$ cat src/rtl/regfile_wb_arbiter.sv
// Writeback arbiter sharing one regfile write port between the in-order WB port (0)
// and a long-latency port (1), with WAW discard of stale port-1 writes and a starvation guard.
module regfile_wb_arbiter #(
    parameter int unsigned XLEN         = 32,
    parameter int unsigned STARVE_LIMIT = 4
) (
    input  logic            clk,
    input  logic            rst_n,
    input  logic            p0_valid,
    output logic            p0_ready,
    input  logic [4:0]      p0_dest,
    input  logic [XLEN-1:0] p0_data,
    input  logic            p1_valid,
    output logic            p1_ready,
    input  logic [4:0]      p1_dest,
    input  logic [XLEN-1:0] p1_data,
    output logic            rf_load,
    output logic            rf_use_rd,
    output logic [4:0]      rf_dest,
    output logic [XLEN-1:0] rf_data,
    output logic            p1_starved,
    output logic [15:0]     drop_cnt
);

    localparam int unsigned DEST_W = 5;
    localparam int unsigned WAIT_W = $clog2(STARVE_LIMIT + 1);
    localparam int unsigned CNT_W  = 16;

    typedef enum logic {
        NORMAL = 1'b0,
        FORCE1 = 1'b1
    } mode_t;

    mode_t               mode;
    mode_t               mode_nxt;
    logic [WAIT_W-1:0]   wait_cnt;
    logic [WAIT_W-1:0]   wait_nxt;
    logic [CNT_W-1:0]    drop_nxt;
    logic                grant0_c;
    logic                grant1_c;
    logic                waw_drop_c;
    logic [DEST_W-1:0]   win_dest_c;
    logic [XLEN-1:0]     win_data_c;

    // Mode, wait counter and drop counter registers
    always_ff @(posedge clk or negedge rst_n) begin
        if (!rst_n) begin
            mode     <= NORMAL;
            wait_cnt <= '0;
            drop_cnt <= '0;
        end else begin
            mode     <= mode_nxt;
            wait_cnt <= wait_nxt;
            drop_cnt <= drop_nxt;
        end
    end

    // Grant selection, ready generation and next-state logic
    always_comb begin
        mode_nxt   = mode;
        wait_nxt   = wait_cnt;
        drop_nxt   = drop_cnt;
        grant0_c   = 1'b0;
        grant1_c   = 1'b0;
        waw_drop_c = 1'b0;
        p0_ready   = 1'b0;
        p1_ready   = 1'b0;

        if (mode == FORCE1) begin
            grant1_c = p1_valid;
            grant0_c = p0_valid && !p1_valid;
        end else begin
            grant0_c = p0_valid;
            grant1_c = p1_valid && !p0_valid;
        end

        // Port 0 is younger: a same-dest port-1 write is stale and is retired unwritten
        waw_drop_c = grant0_c && p1_valid && (p0_dest == p1_dest);
        p0_ready   = grant0_c;
        p1_ready   = grant1_c || waw_drop_c;

        if (p1_ready) begin
            wait_nxt = '0;
        end else if (p1_valid && (wait_cnt < WAIT_W'(STARVE_LIMIT))) begin
            wait_nxt = wait_cnt + WAIT_W'(1);
        end

        if (waw_drop_c && (drop_cnt != '1)) begin
            drop_nxt = drop_cnt + CNT_W'(1);
        end

        case (mode)
            NORMAL:  if (wait_nxt == WAIT_W'(STARVE_LIMIT)) mode_nxt = FORCE1;
            FORCE1:  if (grant1_c) mode_nxt = NORMAL;
            default: mode_nxt = NORMAL;
        endcase
    end

    assign win_dest_c = grant1_c ? p1_dest : p0_dest;
    assign win_data_c = grant1_c ? p1_data : p0_data;

    // Registered write stage; x0 targets consume the grant but never reach the regfile
    always_ff @(posedge clk or negedge rst_n) begin
        if (!rst_n) begin
            rf_load <= 1'b0;
            rf_dest <= '0;
            rf_data <= '0;
        end else begin
            rf_load <= (grant0_c || grant1_c) && (win_dest_c != '0);
            if ((grant0_c || grant1_c) && (win_dest_c != '0)) begin
                rf_dest <= win_dest_c;
                rf_data <= win_data_c;
            end
        end
    end

    assign rf_use_rd  = rf_load;
    assign p1_starved = (mode == FORCE1);

endmodule
$ cat config.mk
export PLATFORM = asap7
export DESIGN_NAME = regfile_wb_arbiter
export DESIGN_NICKNAME = d
export VERILOG_FILES = /design/src/rtl/regfile_wb_arbiter.sv
export SDC_FILE = /design/constraint.sdc
export NUM_CORES = 1
export LEC_CHECK = 0
export BUFFER_PORTS_ARGS = -buffer_cell BUFx2_ASAP7_75t_R
export CELL_PAD_IN_SITES_DETAIL_PLACEMENT = 1
export CELL_PAD_IN_SITES_GLOBAL_PLACEMENT = 1
export CORE_MARGIN = 3
export CORE_UTILIZATION = 40
export CORNER = WC
export DETAILED_ROUTE_END_ITERATION = 6
export PLACE_DENSITY = 0.9
export SYNTH_ARGS = -nofsm -noshare
export SYNTH_HDL_FRONTEND = slang
export SYNTH_SLANG_ARGS = --single-unit
$ cat constraint.sdc
# times in ps, capacitances in fF
create_clock -name clk -period 791 [get_ports clk]
set_input_delay 79.1 -clock clk [delete_from_list [all_inputs] [get_ports clk]]
set_output_delay 79.1 -clock clk [all_outputs]
set_load 2 [all_outputs]
; ---- Yosys cells after proc, flatten, opt, wreduce, memory -nomap -nowiden
; Cells that the tools add are included.
[totals]
register_bits = 58
input_bits = 78
out_inout_bits = 58
[op_classes]
addsub = 2
order_cmp = 1
n_eq_ne = 3
n_mux = 9
n_bitwise = 1
n_reduce_logical = 12
[ops]
columns = operator, count
row1 = 32-bit 2-to-1 mux, 1
row2 = 16-bit by 1-bit adder with 16-bit output (second input constant), 1
row3 = 16-bit != test (second input constant), 1
row4 = 1-bit logical AND, 7
row5 = 3-bit 2-to-1 mux, 2
row6 = 5-bit == test, 1
row7 = 5-bit 2-to-1 mux, 1
row8 = 5-bit nonzero test, 1
row9 = 1-bit 2-to-1 mux, 4
row10 = 3-bit by 1-bit adder with 3-bit output (second input constant), 1
row11 = 3-bit == test (second input constant), 1
row12 = 3-bit less-than comparator (second input constant), 1
row13 = 1-bit zero test, 2
row14 = 1-bit logical OR, 2
row15 = 1-bit one-hot mux with 2 select lines, 1
row16 = 1-bit inverter, 1

; ---- Depth between registers and ports, before layout
; Gate-level depths: netlist (run 1).
[depth]
depth_word = 10
ltp_mapped = 7

; ---- Worst setup path before layout (run 1)
; No wires, ideal clock.
[synth_timing]
path_type = flip-flop to flip-flop
startpoint = register drop_cnt[0]
endpoint = register drop_cnt[9]
setup_ps = 39.4
t_arrival_ps = 387.0
required_ps = 751.6
setup_slack_ps = 364.6
path_stages_with_launch = 7
path_buffers = 1
period_less_slack_ps = 426.4
path_cell_list = DFFASRHQNx1 -> OR4x1 -> OR4x1 -> OA211x2 -> BUFx12f -> AND3x2 -> XNOR2x1
[synth_between]
elab_chain_cells = 2
word_cells_on_any_way = 3
[synth_rtl]
columns = element, line_no
row1 = start: declaration, 22  ; output logic [15:0] drop_cnt
row2 = start signal: assignment, 54  ; drop_cnt <= drop_nxt;
row3 = "parallel branches: the longest is 2 deep, another holds 16-bit by 1-bit adder with 16-bit output", n/a
; Several ways; the timed one is not identified.
; A chain may end at the register's enable or synchronous reset.

; ---- Final worst setup path (run 1)
[layout_timing]
startpoint = register mode, in the netlist p1_starved
endpoint = register rf_data[20]
[layout_between]
elab_chain_cells = 4
word_cells_on_any_way = 7
[layout_rtl]
columns = element, line_no
row1 = start: declaration, 34  ; mode_t mode;
row2 = start signal: assignment, 52  ; mode <= mode_nxt;
row3 = 1-bit 2-to-1 mux, 69  ; if (mode == FORCE1) begin
row4 = 5-bit 2-to-1 mux, 99  ; assign win_dest_c = grant1_c ? p1_dest : p0_dest;
row5 = 5-bit nonzero test, 110  ; if ((grant0_c || grant1_c) && (win_dest_c != '0)) begin
row6 = 1-bit logical AND, 110
row7 = end signal: assignment, 112  ; rf_data <= win_data_c;
row8 = end: declaration, 20  ; output logic [XLEN-1:0] rf_data,
; Parallel ways exist; a longest one is shown, timed or not.

==> results of run 1 <==
-- report_power, final --
group / internal, mW / switching [mW] / leakage, nW
clock network: 0.0375 / 0.0242 / 36.5
registers: 0.0723 / 0.00624 / 144
logic: 0.0423 / 0.0410 / 440
-- worst paths after layout --
| kind | from | to | slack [ps] |
|---|---|---|---|
| worst max-delay path | p1_starved$_DFF_PN0_ | rf_data[20]$_DFFE_PN0P_ | 213 |
| worst min-delay path | rst_n | rf_data[17]$_DFFE_PN0P_ | 34 |
| worst max register to register | p1_starved$_DFF_PN0_ | rf_data[20]$_DFFE_PN0P_ | 213 |
| worst min register to register | wait_cnt[2]$_DFF_PN0_ | wait_cnt[2]$_DFF_PN0_ | 96 |
| max in group asynchronous | rst_n | drop_cnt[4]$_DFFE_PN0P_ | 684 |
| min in group clk | p1_valid | p1_starved$_DFF_PN0_ | 39 |
-- kinds of logic after synthesis --
group,count (synthesis),synth area share (%)
simple gates,115,21.5
compound gates,89,18.4
buf+inv,84,9.53
flops,58,45.5
xor+xnor,15,5.04
other cells,1,0.0905
-- cell usage after synthesis (2+ instances only) --
| library cell | instances | area [µm²] |
|---|---|---|
| OR3x1 | 2 | 0.175 |
| OR2x2 | 38 | 3.32 |
| OR4x1 | 4 | 0.408 |
| NOR2x1 | 11 | 0.962 |
| AND2x2 | 3 | 0.262 |
| NAND2x1 | 4 | 0.350 |
| AOI21x1 | 10 | 1.17 |
| OA21x2 | 37 | 3.78 |
| BUFx2 | 18 | 1.31 |
| AND3x1 | 43 | 3.76 |
| INVx2 | 2 | 0.117 |
| INVx1 | 60 | 2.62 |
| BUFx3 | 2 | 0.175 |
| AO21x1 | 37 | 3.24 |
| OR2x4 | 2 | 0.233 |
| AND4x2 | 3 | 0.350 |
| XNOR2x2 | 13 | 2.08 |
| DFFASRHQNx1 | 58 | 22.0 |
| XNOR2x1 | 2 | 0.350 |
| OR5x1 | 2 | 0.233 |
-- sequential cells by signal, indices dropped and copies added, names as in the netlist --
signal / cells
drop_cnt: 16
p1_starved: 1
rf_data: 32
rf_dest: 5
rf_load: 1
wait_cnt: 3
-- cell type report --
cell class | count | area (µm²) | area share [%]
inverters | 62 | 2.74 | 4.32
tie cells | 58 | 2.54 | 4.00
well taps | 78 | 2.27 | 3.58
clock buffers | 16 | 2.07 | 3.26
flip-flops and latches | 58 | 22.0 | 34.6
multi-input cells | 219 | 21.7 | 34.2
repair buffers | 139 | 10.1 | 16.0
-- cell usage in the layout (no fill, tap or decap), drive strengths merged, types with 2 or more instances in the layout --
cell       count
OR3            2
AOI21         10
AND3          44
NAND2          4
OA21          37
DFFASRHQN     58
AO21          37
TIEHI         58
AND2           3
OR5            2
XNOR2         15
AND4           4
OR4            5
BUF          155
INV           62
NOR2          11
OR2           40
-- per-layer routing --
| metal | vias to the layer above | part of all wire (%) | track usage [%] | wire length, µm |
|---|---|---|---|---|
| M7 | - | 0 | 0 | 0 |
| M6 | 0 | 0 | 0 | 0 |
| M5 | 2 | 9.3 | 3.53 | 141 |
| M4 | 85 | 16 | 4.46 | 246 |
| M3 | 276 | 40 | 10.6 | 616 |
| M2 | 2130 | 34 | 12.3 | 519 |
| M1 | 1479 | - | - | - |
==> flow_summary.yaml, run 1 <==
placed_design:
  dp.cells: 614
  gp_congestion: 0.536
  place_area_um2: 61.4
  post-place-ws_ps: 218
  dp_hpwl_um: 1230
  port_buffers: 135
clock_tree:
  postCtsSetupRepairBufs: 0
  ctsHoldBuffers: 0
  clkLatencyLatePin_ps: 88
  cts_root_buffer: "BUFx4"
  path_clk_slew_ps: 30
  cts-resized-gates: 0
  clock-sinks: 58
  htreeDepth: 3
  cts_buffers: 9
  tritoncts: "built"
  clockBufferDepth: 2
critical_path:
  critPathKind: "reg2reg"
  path_cells: "NAND2x1, BUFx2, NAND2x1, BUFx2, AO21x1, OR2x2, OA21x2"
  critPathMaxFanout: 37
  critPathRequiredTime_ps: 850
  crit_cells: 7
  cp_top_family: "buffers and inverters"
  rr_worst_depth: 7
  slowest_delay_ps: 117
  crit_arrival_ps: 637
  worst_setup_path_start_kind: "register"
  cp-end-kind: "register"
  critical_path_buf_inv_count: 2
  critPathSlowestCell: "DFFASRHQNx1"
sta:
  fin_skew_ps: 5.36
  worst_slew_pin_slew_ps: 283
  finalSetupTns_ps: 0
  fin_crit_ps: 578
  finalHoldViolations: 0
  finalCritPeriodShare_pct: 73.0
  max_slew_margin_pct: 11.5
  setup-violations-final: 0
  hold_slack_ps: 33.7
  setup_ws_ps: 213
  rsz0062_at_grt: "no"
  max_freq_mhz: 1730
  drv_slew: 0
run_status:
  status: "finished clean"
cells_and_area:
  utilization_pct: 55.0
  finalNetCount: 625
  drive_gt1_share_pct: 46.9
  final_cell_area_um2: 63.5
  stdcell_count: 630
  fillers: 871
  antenna_cells: 0
  syn_to_final_growth_pct: 31.3
detailed_routing:
  drt_iter0_drc: 67
  vias: 3972
  detail-route-antenna-nets: 0
  wire_per_inst_um: 2.42
  drc: 0
  first_pass_iters: 3
  vias_per_cell: 6.30
  wl_um: 1520
run:
  max-cap-violations: 0
yosys:
  avgSynthCellArea_um2: 0.134
  synth_seq_cells: 58
  seq_area_frac_synth_pct: 45.5
  ys_warn_count: 1
  ys_types: 31
  syn_inst: 362
  synthFlopType: "DFFASRHQNx1"
  netlist_area_um2: 48.3
  synthArstFlopShare_pct: 100
floorplanning:
  start_util_pct: 41.9
  die-area_um2: 289
  row_count: 39
  core_um2: 115
  io_pins: 136
  die_w_um: 17.0
  die_y_um: 17.0
pwr:
  power_density_nw_per_um2: 3530
  ir_drop_v: 0.00172
  leakagePower_nw: 621
  total_power_mw: 0.224
global_routing:
  grt_overflow: 0
  grt_max_degree: 59
  grt_pass1_vias: 3926
  grt_use_total_pct: 6.21
  grt_pass1_wl_um: 2220
worst_hold_path:
  hold_class: "in2async"
Note: power is estimated with default switching activity, not from simulation.
==> inputs of run 2 (changes only) <==
--- a/config.mk
+++ b/config.mk
@@ -9,10 +9,10 @@
 export CELL_PAD_IN_SITES_DETAIL_PLACEMENT = 1
 export CELL_PAD_IN_SITES_GLOBAL_PLACEMENT = 1
 export CORE_MARGIN = 3
-export CORE_UTILIZATION = 40
+export CORE_UTILIZATION = 35
 export CORNER = WC
 export DETAILED_ROUTE_END_ITERATION = 6
-export PLACE_DENSITY = 0.9
+export PLACE_DENSITY = 0.85
 export SYNTH_ARGS = -nofsm -noshare
 export SYNTH_HDL_FRONTEND = slang
 export SYNTH_SLANG_ARGS = --single-unit
==> constraint.sdc (replaced) <==
# times in ps, capacitances in fF
create_clock -name clk -period 490 [get_ports clk]
set_input_delay 49 -clock clk [delete_from_list [all_inputs] [get_ports clk]]
set_output_delay 49 -clock clk [all_outputs]
set_load 2 [all_outputs]
==> run 2 against run 1 <==
Net effect: non-clock buffer count increased by 15; worst hold slack got worse by 24 ps; combinational power increased by 68%; critical path type unchanged; critical endpoint is now drop_cnt[13]$_DFFE_PN0P_.
==> flow_summary.yaml, run 2 (synthesized netlist as in run 1, its figures left out) <==
run_status:
  status: "finished clean"
pwr:
  total_power_mw: 0.350
  pwr-share-seq_pct: 35.8
  pwr-share-clk_pct: 24.0
  ir_drop_v: 0.00169
  p_int_mw: 0.234
  swShare_pct: 32.9
  power_density_nw_per_um2: 5410
  leakagePower_nw: 641
  power_frac_comb_pct: 40.1
  p_sw_mw: 0.115
sta:
  rsz0062_at_grt: "no"
  worst_slew_pin_slew_ps: 213
  drv_slew: 0
  fin_skew_ps: 6.86
  setup-violations-final: 0
  finalCritPeriodShare_pct: 95.7
  max_slew_margin_pct: 33.4
  finalHoldViolations: 0
  max_freq_mhz: 2130
  finalSetupTns_ps: 0
  fin_crit_ps: 469
floorplanning:
  die_w_um: 17.8
  start_util_pct: 36.4
  die-area_um2: 315
  io_pins: 136
  core_um2: 133
  die_y_um: 17.8
  row_count: 42
clock_tree:
  clock-sinks: 58
  tritoncts: "built"
  postCtsSetupRepairBufs: 0
  ctsHoldBuffers: 2
  clockBufferDepth: 2
  htreeDepth: 3
  cts_root_buffer: "BUFx4"
  cts-resized-gates: 0
  cts_buffers: 9
  path_clk_slew_ps: 30
  clkLatencyLatePin_ps: 91
cells_and_area:
  final_common_cell: "BUFx2"
  utilization_pct: 48.7
  drive_gt1_share_pct: 48.3
  antenna_cells: 0
  layout_common_cells: "150 x BUFx2, 60 x INVx1, 58 x DFFASRHQNx1, 58 x TIEHIx1, 43 x AND3x1"
  syn_to_final_growth_pct: 33.8
  final_cell_area_um2: 64.7
  top_regs: "rf_data (32), drop_cnt (16), rf_dest (5)"
  finalNetCount: 640
  largest_reg_flops: 32
  top_register: "rf_data"
critical_path:
  critical_path_buf_inv_count: 0
  critPathRequiredTime_ps: 549
  cpMostUsedCell: "OR4x1"
  worst_setup_path_start_kind: "register"
  critPathSlowestCell: "DFFASRHQNx1"
  path_cells: "OR4x1, OR4x1, OA211x2, AND3x1, XNOR2x2"
  crit_arrival_ps: 528
  cp-end-kind: "register"
  critPathKind: "reg2reg"
  slowest_delay_ps: 108
  cp_top_family: "simple AND/OR/NAND/NOR gates"
  critPathMaxFanout: 15
global_routing:
  grt_use_total_pct: 5.70
  grt_overflow: 0
  grt_pass1_vias: 3927
  grt_max_degree: 44
  grt_pass1_wl_um: 2240
worst_hold_path:
  hold_class: "in2async"
placed_design:
  port_buffers: 135
  dp_hpwl_um: 1220
  gp_congestion: 0.566
  place_area_um2: 62.7
detailed_routing:
  vias_per_cell: 6.11
  drt_iter0_drc: 68
  vias: 3977
  first_pass_iters: 3
  detail-route-antenna-nets: 0
  wl_um: 1490
  drc: 0
  wire_per_inst_um: 2.28
run:
  max-cap-violations: 0
run 2: changes by cell type in the layout (fill, tap and decap cells not counted):
cell    previous run  this run
BUFx10             1         2
BUFx2            139       150
INVx3              0         1
BUFx3              1         4
BUFx6f             0         4
BUFx8              5         0
run 2: path summary, 6_finish.rpt:
| kind | end | slack (ps) | startpoint | cells past startpoint |
|---|---|---|---|---|
| worst min-delay path | rf_data[14]$_DFFE_PN0P_ | 10 | rst_n | 2 |
| worst max register to register | drop_cnt[13]$_DFFE_PN0P_ | 21 | drop_cnt[3]$_DFFE_PN0P_ | 5 |
| worst max-delay path | drop_cnt[13]$_DFFE_PN0P_ | 21 | drop_cnt[3]$_DFFE_PN0P_ | 5 |
| max in group asynchronous | drop_cnt[8]$_DFFE_PN0P_ | 335 | rst_n | 3 |
| worst min register to register | wait_cnt[2]$_DFF_PN0_ | 95 | wait_cnt[2]$_DFF_PN0_ | 1 |
| min in group clk | p1_starved$_DFF_PN0_ | 16 | p1_valid | 3 |
run 2: routing by layer:
layer / global-route usage (%) / vias up / wire, µm
M7: 0 / - / 0
M6: 0 / 0 / 0
M5: 3.65 / 0 / 130
M4: 4.10 / 88 / 234
M3: 9.01 / 270 / 559
M2: 11.8 / 2111 / 560
M1: - / 1508 / -
run 2: through the flow:
stage                     std cells  worst slack (ps)  hold slack, ps
after global routing            651              6.00            6.24
after global placement          631              35.3            90.3
after detailed placement        631              26.0            91.0
after CTS                       649              20.1           0.278
final                           651              20.9            9.84
after floorplan                 419              63.6            20.8
run 2: worst reg2reg max path: stages (launching register included):
cell and delay [ps]:
DFFASRHQNx1 108, OR4x1 80, OR4x1 64, OA211x2 89, AND3x1 52, XNOR2x2 46
run 2: power groups by stage:
stage	Sequential [mW]	Combinational, mW	Clock (mW)
floorplan	0.128	0.0976	0
global placement	0.127	0.140	0
detailed placement	0.128	0.142	0
CTS	0.126	0.143	0.0860
global route	0.127	0.150	0.0904
finish	0.125	0.141	0.0841
run 2: layout make-up:
type	instances	area, µm²
multi-input cells	219	21.7
fillers	998	68.2
inverters	62	2.74
well taps	84	2.45
tie cells	58	2.54
clock buffers	15	1.62
flip-flops and latches	58	22.0
repair buffers	154	11.6
clock inverters	1	0.0729
==> inputs of run 3 (changes only) <==
--- a/config.mk
+++ b/config.mk
@@ -13,6 +13,7 @@
 export CORNER = WC
 export DETAILED_ROUTE_END_ITERATION = 6
 export PLACE_DENSITY = 0.85
+export REMOVE_ABC_BUFFERS = 1
 export SYNTH_ARGS = -nofsm -noshare
 export SYNTH_HDL_FRONTEND = slang
 export SYNTH_SLANG_ARGS = --single-unit
==> run 3 against run 2 <==
Net effect: clock power grew 4.9%; via count grew 0.65%; wire length grew 0.74%; largest cell class unchanged.
==> flow_summary.yaml, run 3 (synthesized netlist as in run 1, its figures left out) <==
run_status:
  status: "finished clean"
floorplanning:
  die_y_um: 17.8
  die_w_um: 17.8
  io_pins: 136
  row_count: 42
  core_um2: 133
  die-area_um2: 315
  start_util_pct: 36.4
placed_design:
  gp_congestion: 0.536
  post-place-ws_ps: 29.3
  dp_hpwl_um: 1240
  port_buffers: 135
sta:
  max_freq_mhz: 2160
  fin_skew_ps: 5.37
  setup_ws_ps: 26.6
  fin_crit_ps: 463
  finalHoldViolations: 0
  max_slew_margin_pct: 32.1
  rsz0062_at_grt: "no"
  setup-violations-final: 0
  finalCritPeriodShare_pct: 94.6
  worst_slew_pin_slew_ps: 217
  drv_slew: 0
clock_tree:
  cts_root_buffer: "BUFx4"
  cts-resized-gates: 0
  htreeDepth: 3
  cts_buffers: 9
  clkLatencyLatePin_ps: 89
  clock-sinks: 58
  path_clk_slew_ps: 31
  tritoncts: "built"
  clockBufferDepth: 2
  ctsHoldBuffers: 2
  postCtsSetupRepairBufs: 0
detailed_routing:
  drc: 0
  vias_per_cell: 6.17
  drt_iter0_drc: 84
  vias: 4003
  first_pass_iters: 4
  detail-route-antenna-nets: 0
  wire_per_inst_um: 2.31
  wl_um: 1500
critical_path:
  worst_setup_path_start_kind: "register"
  critPathKind: "reg2reg"
  critPathRequiredTime_ps: 550
  crit_arrival_ps: 524
  cp-end-kind: "register"
  critPathMaxFanout: 15
global_routing:
  grt_pass1_wl_um: 2260
  grt_max_degree: 45
  grt_overflow: 0
  grt_pass1_vias: 4010
  grt_use_total_pct: 5.73
pwr:
  leakagePower_nw: 634
  total_power_mw: 0.354
  ir_drop_v: 0.00169
  power_density_nw_per_um2: 5500
cells_and_area:
  antenna_cells: 0
  top_register: "rf_data"
  fillers: 960
  drive_gt1_share_pct: 48.1
  largest_reg_flops: 32
  utilization_pct: 48.5
  syn_to_final_growth_pct: 33.2
  final_common_cell: "BUFx2"
  finalNetCount: 638
  layout_common_cells: "148 x BUFx2, 60 x INVx1, 58 x DFFASRHQNx1, 58 x TIEHIx1, 43 x AND3x1"
  top_regs: "rf_data (32), drop_cnt (16), rf_dest (5)"
run:
  max-cap-violations: 0
worst_hold_path:
  hold_class: "in2reg"
run 3: changes by cell type in the layout (fill, tap and decap cells not counted):
cell,delta
BUFx8,+1
INVx3,+1
BUFx6f,-4
BUFx2,-2
INVx4,+1
BUFx3,+1
run 3: layer usage:
| metal | global-route usage (%) | up-vias | routed length, µm |
|---|---|---|---|
| M2 | 10.7 | 2148 | 521 |
| M7 | 0 | - | 0 |
| M5 | 3.49 | 4 | 129 |
| M1 | - | 1505 | - |
| M3 | 9.95 | 253 | 613 |
| M6 | 0 | 0 | 0 |
| M4 | 4.34 | 93 | 231 |
run 3: area by class of cell:
cell class                 count  area, µm²  area share, %
inverter                      62       2.74           4.26
multi-input combinational    219       21.7           33.7
tie                           58       2.54           3.94
clock inverter                 3      0.233          0.362
clock buffer                  13       1.57           2.45
sequential                    58       22.0           34.1
timing repair buffer         152       11.2           17.3
tap                           84       2.45           3.80
run 3: worst paths after layout:
kind                                               from                        to  depth (start not counted)  slack, ps
worst max-delay path            drop_cnt[3]$_DFFE_PN0P_  drop_cnt[13]$_DFFE_PN0P_                          5         27
worst min-delay path                         p1_dest[0]    rf_dest[0]$_DFFE_PN0P_                          2          8
worst max register to register  drop_cnt[3]$_DFFE_PN0P_  drop_cnt[13]$_DFFE_PN0P_                          5         27
worst min register to register    wait_cnt[2]$_DFF_PN0_     wait_cnt[2]$_DFF_PN0_                          1         95
max in group asynchronous                         rst_n   rf_data[17]$_DFFE_PN0P_                          3        329
min in group asynchronous                         rst_n     wait_cnt[0]$_DFF_PN0_                          2          9
run 3: per-stage QoR:
stage | hold WS, ps | cells | TNS [ps] | cell area, µm²
2_1_floorplan | 20.8 | 397 | -8564 | 49.0
3_3_place_gp | 93.4 | 631 | 0 | 62.4
3_5_place_dp | 95.6 | 631 | 0 | 62.4
4_1_cts | 4.62 | 649 | 0 | 64.4
5_1_grt | 1.61 | 649 | 0 | 64.4
6_report | 8.33 | 649 | 0 | 64.4
run 3: critical path: stages, from the launching register on:
cell	delay [ps]
DFFASRHQNx1	109
OR4x1	78
OR4x1	63
OA211x2	88
AND3x1	50
XNOR2x2	46
run 3: power by group:
part	total (mW)	switching (mW)	internal [mW]
sequential	0.125	0.00856	0.117
combinational	0.140	0.0691	0.0706
clock	0.0882	0.0402	0.0480
total	0.354	0.118	0.235
